===== src/rtl/alsu_negative_flag_tracker.sv =====
// -----------------------------------------------------------------------------
// alsu_negative_flag_tracker
//
// Purpose:
//   Watches the result stream of an ALSU.
//   - Registers the negative flag that belongs to the current operation
//     (the adder or the decrementer flag, chosen by Sel).
//   - Registers a zero flag for the last captured Result.
//   - Keeps a sticky "a negative result was seen" flag.
//   - Keeps a saturating count of negative results.
//   A small three-state FSM (ACTIVE / SATURATED / FROZEN) decides when a
//   result may be captured and reports saturation and freeze status.
//
// Ports:
//   clk                            in   rising-edge clock
//   rst                            in   asynchronous active-high reset
//   Sel[3:0]                       in   ALSU operation select
//   Valid_In                       in   Sel/Result/flags describe a valid result
//   Result[WIDTH-1:0]              in   ALSU result word
//   Negative_Sign_Adder_Flag       in   adder negative flag
//   Negative_Sign_Decrementer_Flag in   decrementer negative flag
//   Freeze                         in   level request to stop capturing
//   Clear                          in   synchronous clear of sticky/count
//   Negative_Sign_Flag             out  negative flag of last capture
//   Zero_Flag                      out  last captured Result was zero
//   Valid_Out                      out  one-cycle pulse after a capture
//   Sticky_Negative_Flag           out  negative capture seen since Clear
//   Negative_Count[CNT_W-1:0]      out  saturating negative-capture count
//   Count_Saturated                out  FSM is in SATURATED
//   Frozen                         out  FSM is in FROZEN
// -----------------------------------------------------------------------------
module alsu_negative_flag_tracker #(
  parameter int         WIDTH   = 4,
  parameter int         CNT_W   = 8,
  parameter logic [3:0] ADD_SEL = 4'b0000,
  parameter logic [3:0] DEC_SEL = 4'b1100
) (
  input  logic             clk,
  input  logic             rst,
  input  logic [3:0]       Sel,
  input  logic             Valid_In,
  input  logic [WIDTH-1:0] Result,
  input  logic             Negative_Sign_Adder_Flag,
  input  logic             Negative_Sign_Decrementer_Flag,
  input  logic             Freeze,
  input  logic             Clear,
  output logic             Negative_Sign_Flag,
  output logic             Zero_Flag,
  output logic             Valid_Out,
  output logic             Sticky_Negative_Flag,
  output logic [CNT_W-1:0] Negative_Count,
  output logic             Count_Saturated,
  output logic             Frozen
);

  typedef enum logic [1:0] {
    ACTIVE    = 2'd0,
    SATURATED = 2'd1,
    FROZEN    = 2'd2
  } state_t;

  localparam logic [CNT_W-1:0] CNT_MAX = {CNT_W{1'b1}};

  state_t           state_q, state_d;
  logic             neg_q, neg_d;
  logic             zero_q, zero_d;
  logic             valid_q, valid_d;
  logic             sticky_q, sticky_d;
  logic [CNT_W-1:0] count_q, count_d;

  logic sel_flag;
  logic capture;

  // The decrementer code is checked first so it wins if both parameters
  // were ever set to the same code.
  always_comb begin
    sel_flag = 1'b0;
    if (Sel == DEC_SEL) begin
      sel_flag = Negative_Sign_Decrementer_Flag;
    end else if (Sel == ADD_SEL) begin
      sel_flag = Negative_Sign_Adder_Flag;
    end
  end

  // Freeze blocks capture on the very edge it is first seen, and FROZEN
  // also blocks capture on the edge that leaves it.
  assign capture = Valid_In && !Freeze && (state_q != FROZEN);

  // Datapath next-state: flags, sticky bit and saturating counter.
  // Clear beats a same-edge negative capture for sticky/count only.
  always_comb begin
    neg_d    = neg_q;
    zero_d   = zero_q;
    valid_d  = capture;
    sticky_d = sticky_q;
    count_d  = count_q;

    if (capture) begin
      neg_d  = sel_flag;
      zero_d = (Result == '0);
    end

    if (Clear) begin
      sticky_d = 1'b0;
      count_d  = '0;
    end else if (capture && sel_flag) begin
      sticky_d = 1'b1;
      if (count_q != CNT_MAX) begin
        count_d = count_q + 1'b1;
      end
    end
  end

  // FSM next-state. Decisions use count_d so that a same-edge Clear or
  // capture is already reflected in where the FSM lands.
  always_comb begin
    state_d = state_q;
    unique case (state_q)
      ACTIVE: begin
        if (Freeze) begin
          state_d = FROZEN;
        end else if (!Clear && (count_d == CNT_MAX)) begin
          state_d = SATURATED;
        end
      end
      SATURATED: begin
        if (Freeze) begin
          state_d = FROZEN;
        end else if (Clear) begin
          state_d = ACTIVE;
        end
      end
      FROZEN: begin
        if (!Freeze) begin
          state_d = (count_d == CNT_MAX) ? SATURATED : ACTIVE;
        end
      end
      default: state_d = ACTIVE;
    endcase
  end

  always_ff @(posedge clk or posedge rst) begin
    if (rst) begin
      state_q  <= ACTIVE;
      neg_q    <= 1'b0;
      zero_q   <= 1'b0;
      valid_q  <= 1'b0;
      sticky_q <= 1'b0;
      count_q  <= '0;
    end else begin
      state_q  <= state_d;
      neg_q    <= neg_d;
      zero_q   <= zero_d;
      valid_q  <= valid_d;
      sticky_q <= sticky_d;
      count_q  <= count_d;
    end
  end

  assign Negative_Sign_Flag   = neg_q;
  assign Zero_Flag            = zero_q;
  assign Valid_Out            = valid_q;
  assign Sticky_Negative_Flag = sticky_q;
  assign Negative_Count       = count_q;
  assign Count_Saturated      = (state_q == SATURATED);
  assign Frozen               = (state_q == FROZEN);

endmodule

===== config.mk =====
export PLATFORM = ihp-sg13g2
export DESIGN_NAME = alsu_negative_flag_tracker
export DESIGN_NICKNAME = d
export VERILOG_FILES = /design/src/rtl/alsu_negative_flag_tracker.sv
export SDC_FILE = /design/constraint.sdc
export NUM_CORES = 1
export LEC_CHECK = 0
export BUFFER_PORTS_ARGS = -buffer_cell sg13g2_buf_2
export CAP_MARGIN = 20
export CORE_AREA = 18 18 81 84
export DETAILED_ROUTE_END_ITERATION = 8
export DIE_AREA = 0 0 99 102
export PLACE_DENSITY = 0.7
export SLEW_MARGIN = 0
export SYNTH_ARGS = -nofsm -noshare
export SYNTH_HDL_FRONTEND = slang
export SYNTH_SLANG_ARGS = --single-unit

===== constraint.sdc =====
create_clock -name clk -period 1.2 [get_ports clk]
set_input_delay 0.18 -clock clk [delete_from_list [all_inputs] [get_ports clk]]
set_output_delay 0.18 -clock clk [all_outputs]
set_load 0.02 [all_outputs]

==> flow_metrics.tcl, run 1 <==
set metrics [dict create \
    multi_input_area_um2 604 \
    dieWidth_um 99 \
    ys_types 26 \
    vias_per_cell 5.75 \
    numPortBuffers 28 \
    grt_util_metal2_pct 8.98 \
    arrival_ns 1.20 \
    seqCellArea_um2 686 \
    power_density_nw_per_um2 502 \
    hold_violations 0 \
    grt_overflow 0 \
    synth.avg_cell_area_um2 16.5 \
    critPathCaptureType "flop" \
    syn-num-nets 98 \
    vias 667 \
    max_slew_margin_pct 91.7 \
    drcViolationCount 0 \
    cp_top_family "simple AND/OR/NAND/NOR gates" \
    synth_top_area_cell "dfrbpq_1" \
    postRouteAntennaNets 0 \
    rsz0062_at_grt "no" \
    fin_skew_ns 0.00125 \
    clkTransAtPathRegs_ns 0.07 \
    maxCapViolCount 0 \
    grt_pass1_vias 670 \
    gp_congestion 0.476 \
    cts_sinks 14 \
    h-tree-depth 1 \
    yosysTopAreaCellShare_pct 50.2 \
    use_metal4_pct 0 \
    start_kind "flop" \
    antenna_found_initial 0 \
    grt_max_degree 9 \
    finalSetupViolCount 0 \
    fill_cells 263 \
    post-place-cells 112 \
    path_cells "nor2b_2 > nor4_2 > and2_1 > mux2_1 > a21o_1" \
    max_freq_ghz 0.884 \
    rows 17 \
    hpwl_mm 2.20 \
    wl_mm 2.67 \
    clk_latency_ns 0.17 \
    finalNetCount 133 \
    fp.dieArea_um2 10100 \
    critical_path_class "reg2reg" \
    status "completed" \
    syn_area_um2 1370 \
    tapCellCount 0 \
    drv_slew 0 \
    ios 29 \
    drv_fanout 0 \
    area_delta_synth_final_pct 20.1 \
    fin_hold_ws_ns 0.175 \
    power_leakage_nw 154 \
    grtUsagemetal3_pct 5.76 \
    post-route-min-period_ns 1.13 \
    die_h_um 102 \
    fin_cells 116 \
    drive_gt1_share_pct 31.9 \
    cpPeakStageDelay_ns 0.22 \
    cp_slowest_cell "dfrbpq_1" \
    diodes 0 \
    cts_root_buf "buf_2" \
    ir_drop_mv 1.90 \
    wl_per_cell_um 23.0 \
    yosysWarnings 1 \
    fin_crit_sh_pct 94.2 \
    critPathBufInv 0 \
    hp-class "in2reg" \
    grtUsageTotal_pct 3.61 \
    grt_pass1_wl_mm 3.97 \
    hold_buffers 0 \
    cts-buffers-inserted 3 \
    syn_inst 83 \
    worst_pin_slew_ns 0.208 \
    core_area_um2 4010 \
    drt_pass1_iterations 4 \
    cts-root-to-sink-buffers 2 \
    busiest_layer "Metal2" \
    start_util_pct 34.1 \
    cp_max_fo 7 \
    finalSetupTns_ns 0 \
    cts_tree "built" \
    setup_ws_ns 0.0693 \
    yosysSeqAreaShare_pct 50.2 \
    cp.required_ns 1.27 \
    post-route-util_pct 40.9 \
    place_ws_ns 0.0457 \
    ys_top_cells_by_area "dfrbpq_1, nor3_1, nor2_1" \
    drt_iter0_drc 30 \
    ys_ff_latch 14 \
]
-- where the power goes --
part	internal [W]	switching, W
Sequential	0.000631	0.00000214
Clock	0.0000504	0.0000897
Combinational	0.0000241	0.0000266
-- synthesized netlist by cell type, drive strengths merged --
cell / instances
dfrbpq: 14
inv: 7
buf: 1
and3: 3
nor2: 8
nand4: 1
o21ai: 5
dlygate4sd2: 1
nand3: 5
mux2: 2
a21oi: 5
nor4: 4
nand2: 2
nor3: 8
a221oi: 1
a21o: 1
nor2b: 2
and2: 6
nand3b: 1
and4: 1
nand2b: 5
-- cell type report --
class	count	share of cell area (%)
Clock buffer	3	1.66
Inverter	7	2.32
Multi-Input combinational cell	60	36.8
Sequential cell	14	41.8
Timing Repair Buffer	32	17.4
-- worst register-to-register path: cells and delay by family (launching register included) --
| kind | cells | stage delay (ns) |
|---|---|---|
| multiplexers | 1 | 0.19 |
| AO/OA/AOI/OAI | 1 | 0.11 |
| AND/OR/NAND/NOR | 3 | 0.51 |
| flip-flops | 1 | 0.22 |
-- through the flow --
step	total power, W	cell area (um2)
floorplan	0.000671	1370
global placement	0.000697	1610
detailed placement	0.000698	1610
CTS	0.000830	1630
global route	0.000851	1640
finish	0.000824	1640
-- cell families after synthesis --
logic type      after synthesis  synth area share, %
buf+inv                       9                 5.58
compound gates               12                 8.63
simple gates                 46                 32.9
flops                        14                 50.2
mux                           2                 2.66
-- state kept, by name (all words and copies together), names as in the netlist --
signal	count
Negative_Count	8
Negative_Sign_Flag	1
state_q	2
Valid_Out	1
Zero_Flag	1
Sticky_Negative_Flag	1
-- cell usage in the layout, fill, tap and decap left out --
| cell type | Yosys | final |
|---|---|---|
| o21ai_1 | 5 | 5 |
| nor3_1 | 8 | 8 |
| buf_1 | 0 | 3 |
| inv_1 | 7 | 7 |
| nor2b_2 | 1 | 1 |
| nand4_1 | 1 | 1 |
| dfrbpq_1 | 14 | 14 |
| nand2b_2 | 1 | 1 |
| nand2_1 | 2 | 2 |
| nand3_1 | 5 | 5 |
| and2_1 | 5 | 5 |
| nor4_2 | 1 | 1 |
| nand3b_1 | 1 | 1 |
| a21o_1 | 1 | 1 |
| and3_2 | 1 | 1 |
| nand2b_1 | 4 | 4 |
| a21oi_1 | 5 | 5 |
| a221oi_1 | 1 | 1 |
| and3_1 | 2 | 2 |
| nor2_1 | 8 | 8 |
| nor4_1 | 3 | 3 |
| and4_1 | 1 | 1 |
| and2_2 | 1 | 1 |
| nor2b_1 | 1 | 1 |
| mux2_1 | 2 | 2 |
| buf_2 | 0 | 32 |
-- worst paths after layout --
kind	from	cells after the start	slack, ns	end
max in group asynchronous	rst	3	0.64	Negative_Count[4]$_DFF_PP0_
worst min register to register	Negative_Sign_Flag$_DFFE_PP0P_	2	0.31	Negative_Sign_Flag$_DFFE_PP0P_
worst max-delay path	state_q[1]$_DFFE_PP0P_	5	0.07	state_q[0]$_DFFE_PP0P_
worst min-delay path	Clear	2	0.17	Negative_Count[4]$_DFF_PP0_
worst max register to register	state_q[1]$_DFFE_PP0P_	5	0.07	state_q[0]$_DFFE_PP0P_
min in group asynchronous	rst	2	0.37	Valid_Out$_DFF_PP0_
-- layer usage --
metal,vias to the layer above,routed length [um]
Metal1,371,-
Metal2,286,1420
Metal3,10,1210
Metal4,0,33
Metal5,-,0
-- what timing repair did --
action	CTS	global route
endpoints found under the hold margin	0	0
setup buffers	0	1
resized for setup	0	0
endpoints found under the setup margin	0	2
Power figures use the tool's default switching activity.
==> run 2: changes to the inputs <==
--- a/config.mk
+++ b/config.mk
@@ -11,6 +11,7 @@
 export DETAILED_ROUTE_END_ITERATION = 8
 export DIE_AREA = 0 0 99 102
 export PLACE_DENSITY = 0.7
+export REMOVE_ABC_BUFFERS = 1
 export SLEW_MARGIN = 0
 export SYNTH_ARGS = -nofsm -noshare
 export SYNTH_HDL_FRONTEND = slang
==> run 2 against run 1 <==
Effect of this change:
- wire length is 5.1% higher
- register-to-register slack improved by 0.02 ns
- final cell count unchanged
- sequential share of layout area about the same
- non-clock buffer count unchanged
- global-route usage grew 0.42 points
- largest power group unchanged
==> flow_metrics.tcl, run 2 (synthesis gave the netlist of run 1 again) <==
set metrics [dict create \
    numPortBuffers 28 \
    fin_skew_ns 0.0147 \
    cpPeakStageDelay_ns 0.22 \
    fill_cells 258 \
    max_slew_margin_pct 92.2 \
    wl_mm 2.81 \
    max_freq_ghz 0.903 \
    fp.dieArea_um2 10100 \
    critPathCaptureType "flop" \
    critical_path_class "reg2reg" \
    ios 29 \
    ir_drop_mv 1.59 \
    cts_tree "built" \
    diodes 0 \
    cp.required_ns 1.26 \
    drv_slew 0 \
    antenna_found_initial 0 \
    vias_per_cell 5.99 \
    drv_fanout 0 \
    vias 695 \
    power_density_nw_per_um2 501 \
    status "completed" \
    grt_pass1_vias 654 \
    cts_sinks 14 \
    seqCellArea_um2 688 \
    maxCapViolCount 0 \
    cp_max_fo 7 \
    drt_iter0_drc 74 \
    tapCellCount 0 \
    post-route-min-period_ns 1.11 \
    final_common_cell "buf_2" \
    finalSetupTns_ns 0 \
    start_kind "flop" \
    finalSetupViolCount 0 \
    final_cell_mix "buf_2, dfrbpq_1, nor2_1, nor3_1, inv_1" \
    path_cells "nor2b_2 > nor4_2 > and2_2 > mux2_1 > a21o_1" \
    multi_input_area_um2 606 \
    clk_latency_ns 0.18 \
    cp_slowest_cell "dfrbpq_2" \
    gp_congestion 0.473 \
    postRouteAntennaNets 0 \
    worst_pin_slew_ns 0.195 \
    grt_max_degree 9 \
    grtUsageTotal_pct 4.03 \
    drt_pass1_iterations 4 \
    largest_reg_flops 8 \
    fin_crit_sh_pct 92.2 \
    place_ws_ns 0.0323 \
    start_util_pct 34.1 \
    cp_top_family "simple AND/OR/NAND/NOR gates" \
    setup_ws_ns 0.0931 \
    die_h_um 102 \
    arrival_ns 1.16 \
    h-tree-depth 1 \
    critPathBufInv 0 \
    area_delta_synth_final_pct 20.3 \
    grt_overflow 0 \
    finalNetCount 133 \
    rsz0062_at_grt "no" \
    rows 17 \
    wl_per_cell_um 24.2 \
    cts-buffers-inserted 3 \
    dieWidth_um 99 \
    fin_cells 116 \
    core_area_um2 4010 \
    post-place-cells 112 \
    power_leakage_nw 154 \
    post-route-util_pct 41.0 \
    cts-root-to-sink-buffers 2 \
    cts_root_buf "buf_2" \
    clkTransAtPathRegs_ns 0.08 \
    drcViolationCount 0 \
    drive_gt1_share_pct 33.6 \
    hpwl_mm 2.35 \
    hold_violations 0 \
    hp-class "in2reg" \
    grt_pass1_wl_mm 4.48 \
]
## run 2: routing by layer
layer | track usage (%) | routed length, um | vias up
Metal1 | - | - | 367
Metal3 | 5.46 | 1210 | 20
Metal5 | 0 | 0 | -
Metal2 | 11.2 | 1470 | 308
Metal4 | 0 | 127 | 0
## run 2: path summary, 6_finish.rpt
path | start | endpoint | slack, ns | cells past startpoint
max reg2reg | state_q[1]$_DFFE_PP0P_ | state_q[0]$_DFFE_PP0P_ | 0.09 | 5
max | state_q[1]$_DFFE_PP0P_ | state_q[0]$_DFFE_PP0P_ | 0.09 | 5
max in group asynchronous | rst | state_q[0]$_DFFE_PP0P_ | 0.65 | 3
min reg2reg | state_q[1]$_DFFE_PP0P_ | state_q[1]$_DFFE_PP0P_ | 0.30 | 1
min in group asynchronous | rst | Valid_Out$_DFF_PP0_ | 0.35 | 2
min | Freeze | state_q[1]$_DFFE_PP0P_ | 0.16 | 3
## run 2: final cells by class
class                      instances  share of cell area, %
timing repair buffer              32                   17.3
sequential                        14                   41.8
clock buffer                       3                   1.66
multi-input combinational         60                   36.9
inverter                           7                   2.32
## run 2: where the power goes
group | internal (W) | switching [W]
combinational | 0.0000242 | 0.0000265
sequential | 0.000631 | 0.00000252
clock | 0.0000504 | 0.0000888
total | 0.000706 | 0.000118
## run 2: tightest hold or removal path: cells and delay by family
family                 cells  cell delay (ns)
buffers and inverters      2             0.11
AOI/OAI and AO/OA          1             0.03
## run 2: through the flow
stage	cell area [um2]	hold slack [ns]	power [W]
floorplan	1330	0.236	0.000667
global placement	1610	0.292	0.000697
detailed placement	1610	0.298	0.000698
CTS	1630	0.156	0.000826
global route	1640	0.160	0.000846
finish	1640	0.164	0.000824
## run 2: timing repair
item,4_1_cts,5_1_grt
hold buffers,0,0
setup buffers,0,1
setup endpoints to repair,0,3
resized for setup,0,2
==> run 3: changes to the inputs <==
--- a/config.mk
+++ b/config.mk
@@ -11,6 +11,7 @@
 export DETAILED_ROUTE_END_ITERATION = 8
 export DIE_AREA = 0 0 99 102
 export PLACE_DENSITY = 0.7
+export RECOVER_POWER = 100
 export REMOVE_ABC_BUFFERS = 1
 export SLEW_MARGIN = 0
 export SYNTH_ARGS = -nofsm -noshare
==> run 3 against run 2 <==
Effect of this change:
- wire length decreased by 0.14%
- fmax decreased by 0.67%
- via count increased by 1.4%
- first-iteration DRC count decreased by 11%
- combinational power decreased by 4%
- final cell count unchanged
- clock skew decreased by 0.0025 ns
- final area decreased by 1.7%
- flip-flop and latch count unchanged
- critical endpoint is now Negative_Count[6]$_DFF_PP0_
- highest routed layer unchanged
==> flow_metrics.tcl, run 3 (synthesis gave the netlist of run 1 again) <==
set metrics [dict create \
    finalSetupTns_ns 0 \
    p_int_w 0.000705 \
    drcViolationCount 0 \
    critPathCaptureType "flop" \
    wl_mm 2.80 \
    r2r_setup_slack_ns 0.09 \
    h-tree-depth 1 \
    place_ws_ns 0.0323 \
    fin_cells 116 \
    status "completed" \
    rows 17 \
    cts_root_buf "buf_2" \
    power_density_nw_per_um2 508 \
    finalSetupViolCount 0 \
    wl_per_cell_um 24.2 \
    drv_fanout 0 \
    cp_max_fo 4 \
    setup_ws_ns 0.0856 \
    start_kind "flop" \
    final_common_cell "buf_1" \
    cts-buffers-inserted 3 \
    diodes 0 \
    maxCapViolCount 0 \
    grtUsageTotal_pct 4.03 \
    hpwl_mm 2.35 \
    cpPeakStageDelay_ns 0.22 \
    rsz0062_at_grt "no" \
    grt_pass1_wl_mm 4.48 \
    power_w 0.000821 \
    p_sw_w 0.000116 \
    core_area_um2 4010 \
    cp.required_ns 1.25 \
    max_slew_margin_pct 91.1 \
    start_util_pct 34.1 \
    grt_overflow 0 \
    fin_crit_sh_pct 92.9 \
    drive_gt1_share_pct 19.8 \
    ios 29 \
    critPathLaunch "state_q[1]$_DFFE_PP0P_" \
    die_h_um 102 \
    numPortBuffers 28 \
    vias_per_cell 6.08 \
    antenna_found_initial 0 \
    ir_drop_mv 1.59 \
    fin_hold_ws_ns 0.165 \
    dieWidth_um 99 \
    hp-class "in2reg" \
    gp_congestion 0.473 \
    vias 705 \
    fin_skew_ns 0.0123 \
    sw_frac_of_total_pct 14.1 \
    area_delta_synth_final_pct 18.3 \
    post-place-cells 112 \
    grt_pass1_vias 654 \
    hold_violations 0 \
    tapCellCount 0 \
    cts-root-to-sink-buffers 2 \
    postRouteAntennaNets 0 \
    drt_iter0_drc 66 \
    drt_pass1_iterations 4 \
    pwr-share-comb_pct 6.0 \
    hp-start "Freeze" \
    max_freq_ghz 0.897 \
    r2r_start "state_q[1]$_DFFE_PP0P_" \
    clkTransAtPathRegs_ns 0.08 \
    drv_slew 0 \
    cts_sinks 14 \
    cp_slowest_cell "dfrbpq_2" \
    arrival_ns 1.16 \
    worst_pin_slew_ns 0.223 \
    critical_path_class "reg2reg" \
    cts_tree "built" \
    post-route-min-period_ns 1.11 \
    path_cells "nor2b_2 > nor4_2 > buf_1 > and3_1 > a21oi_1 > nor3_1" \
    fp.dieArea_um2 10100 \
    largest_reg_flops 8 \
    power_leakage_nw 153 \
    p_clk_share_pct 16.8 \
    p_seq_share_pct 77.3 \
    grt_max_degree 9 \
    clk_latency_ns 0.18 \
    finalNetCount 133 \
    final_cell_mix "buf_1, buf_2, dfrbpq_1" \
    fill_cells 267 \
]
==> run 3: cell types whose count changed in the layout (fill, tap and decap cells not counted) <==
cell,before,now
and3_2,1,0
and3_1,2,3
buf_2,32,17
buf_1,3,18
==> run 3: layer usage <==
| layer | global-route usage, % | routed length [um] | vias to the layer above |
|---|---|---|---|
| Metal1 | - | - | 366 |
| Metal2 | 11.2 | 1460 | 315 |
| Metal3 | 5.46 | 1210 | 24 |
| Metal4 | 0 | 136 | 0 |
| Metal5 | 0 | 0 | - |
==> run 3: final cells by class <==
cell class | count | area (um2) | area share (%)
timing repair buffer | 32 | 258 | 15.9
multi-input combinational | 60 | 606 | 37.5
inverter | 7 | 38.1 | 2.36
clock buffer | 3 | 27.2 | 1.68
sequential | 14 | 688 | 42.5
==> run 3: worst paths after layout <==
kind | to | cells past startpoint
hold / removal | state_q[1]$_DFFE_PP0P_ | 3
setup / recovery | Negative_Count[6]$_DFF_PP0_ | 6
setup reg to reg | Negative_Count[6]$_DFF_PP0_ | 6
max in group asynchronous | state_q[0]$_DFFE_PP0P_ | 3
min in group asynchronous | Valid_Out$_DFF_PP0_ | 2
hold reg to reg | state_q[1]$_DFFE_PP0P_ | 1
==> run 3: metrics by stage <==
stage	utilization, %	cell area (um2)
6_report	40.3	1620
5_1_grt	40.3	1620
4_1_cts	40.7	1630
3_5_place_dp	40.0	1610
3_3_place_gp	40.0	1610
2_1_floorplan	-	1330
==> run 3: what timing repair did <==
action	4_1_cts	5_1_grt
hold buffers	0	0
endpoints found under the hold margin	0	0
setup buffers	0	1
setup endpoints to repair	0	3
resized for setup	0	2
==> run 3: power groups by stage <==
stage	registers [W]	logic, W	clock network [W]
detailed placement	0.000647	0.0000509	0
CTS	0.000633	0.0000512	0.000142
global route	0.000633	0.0000547	0.000157
floorplan	0.000650	0.0000177	0
global placement	0.000647	0.0000502	0
finish	0.000634	0.0000489	0.000138
==> run 3: critical path: cells and delay by family (launching register included) <==
family                 cells  cell delay [ns]
AND/OR/NAND/NOR            4             0.56
flip-flops                 1             0.22
buffers and inverters      1             0.12
AO/OA/AOI/OAI              1             0.09
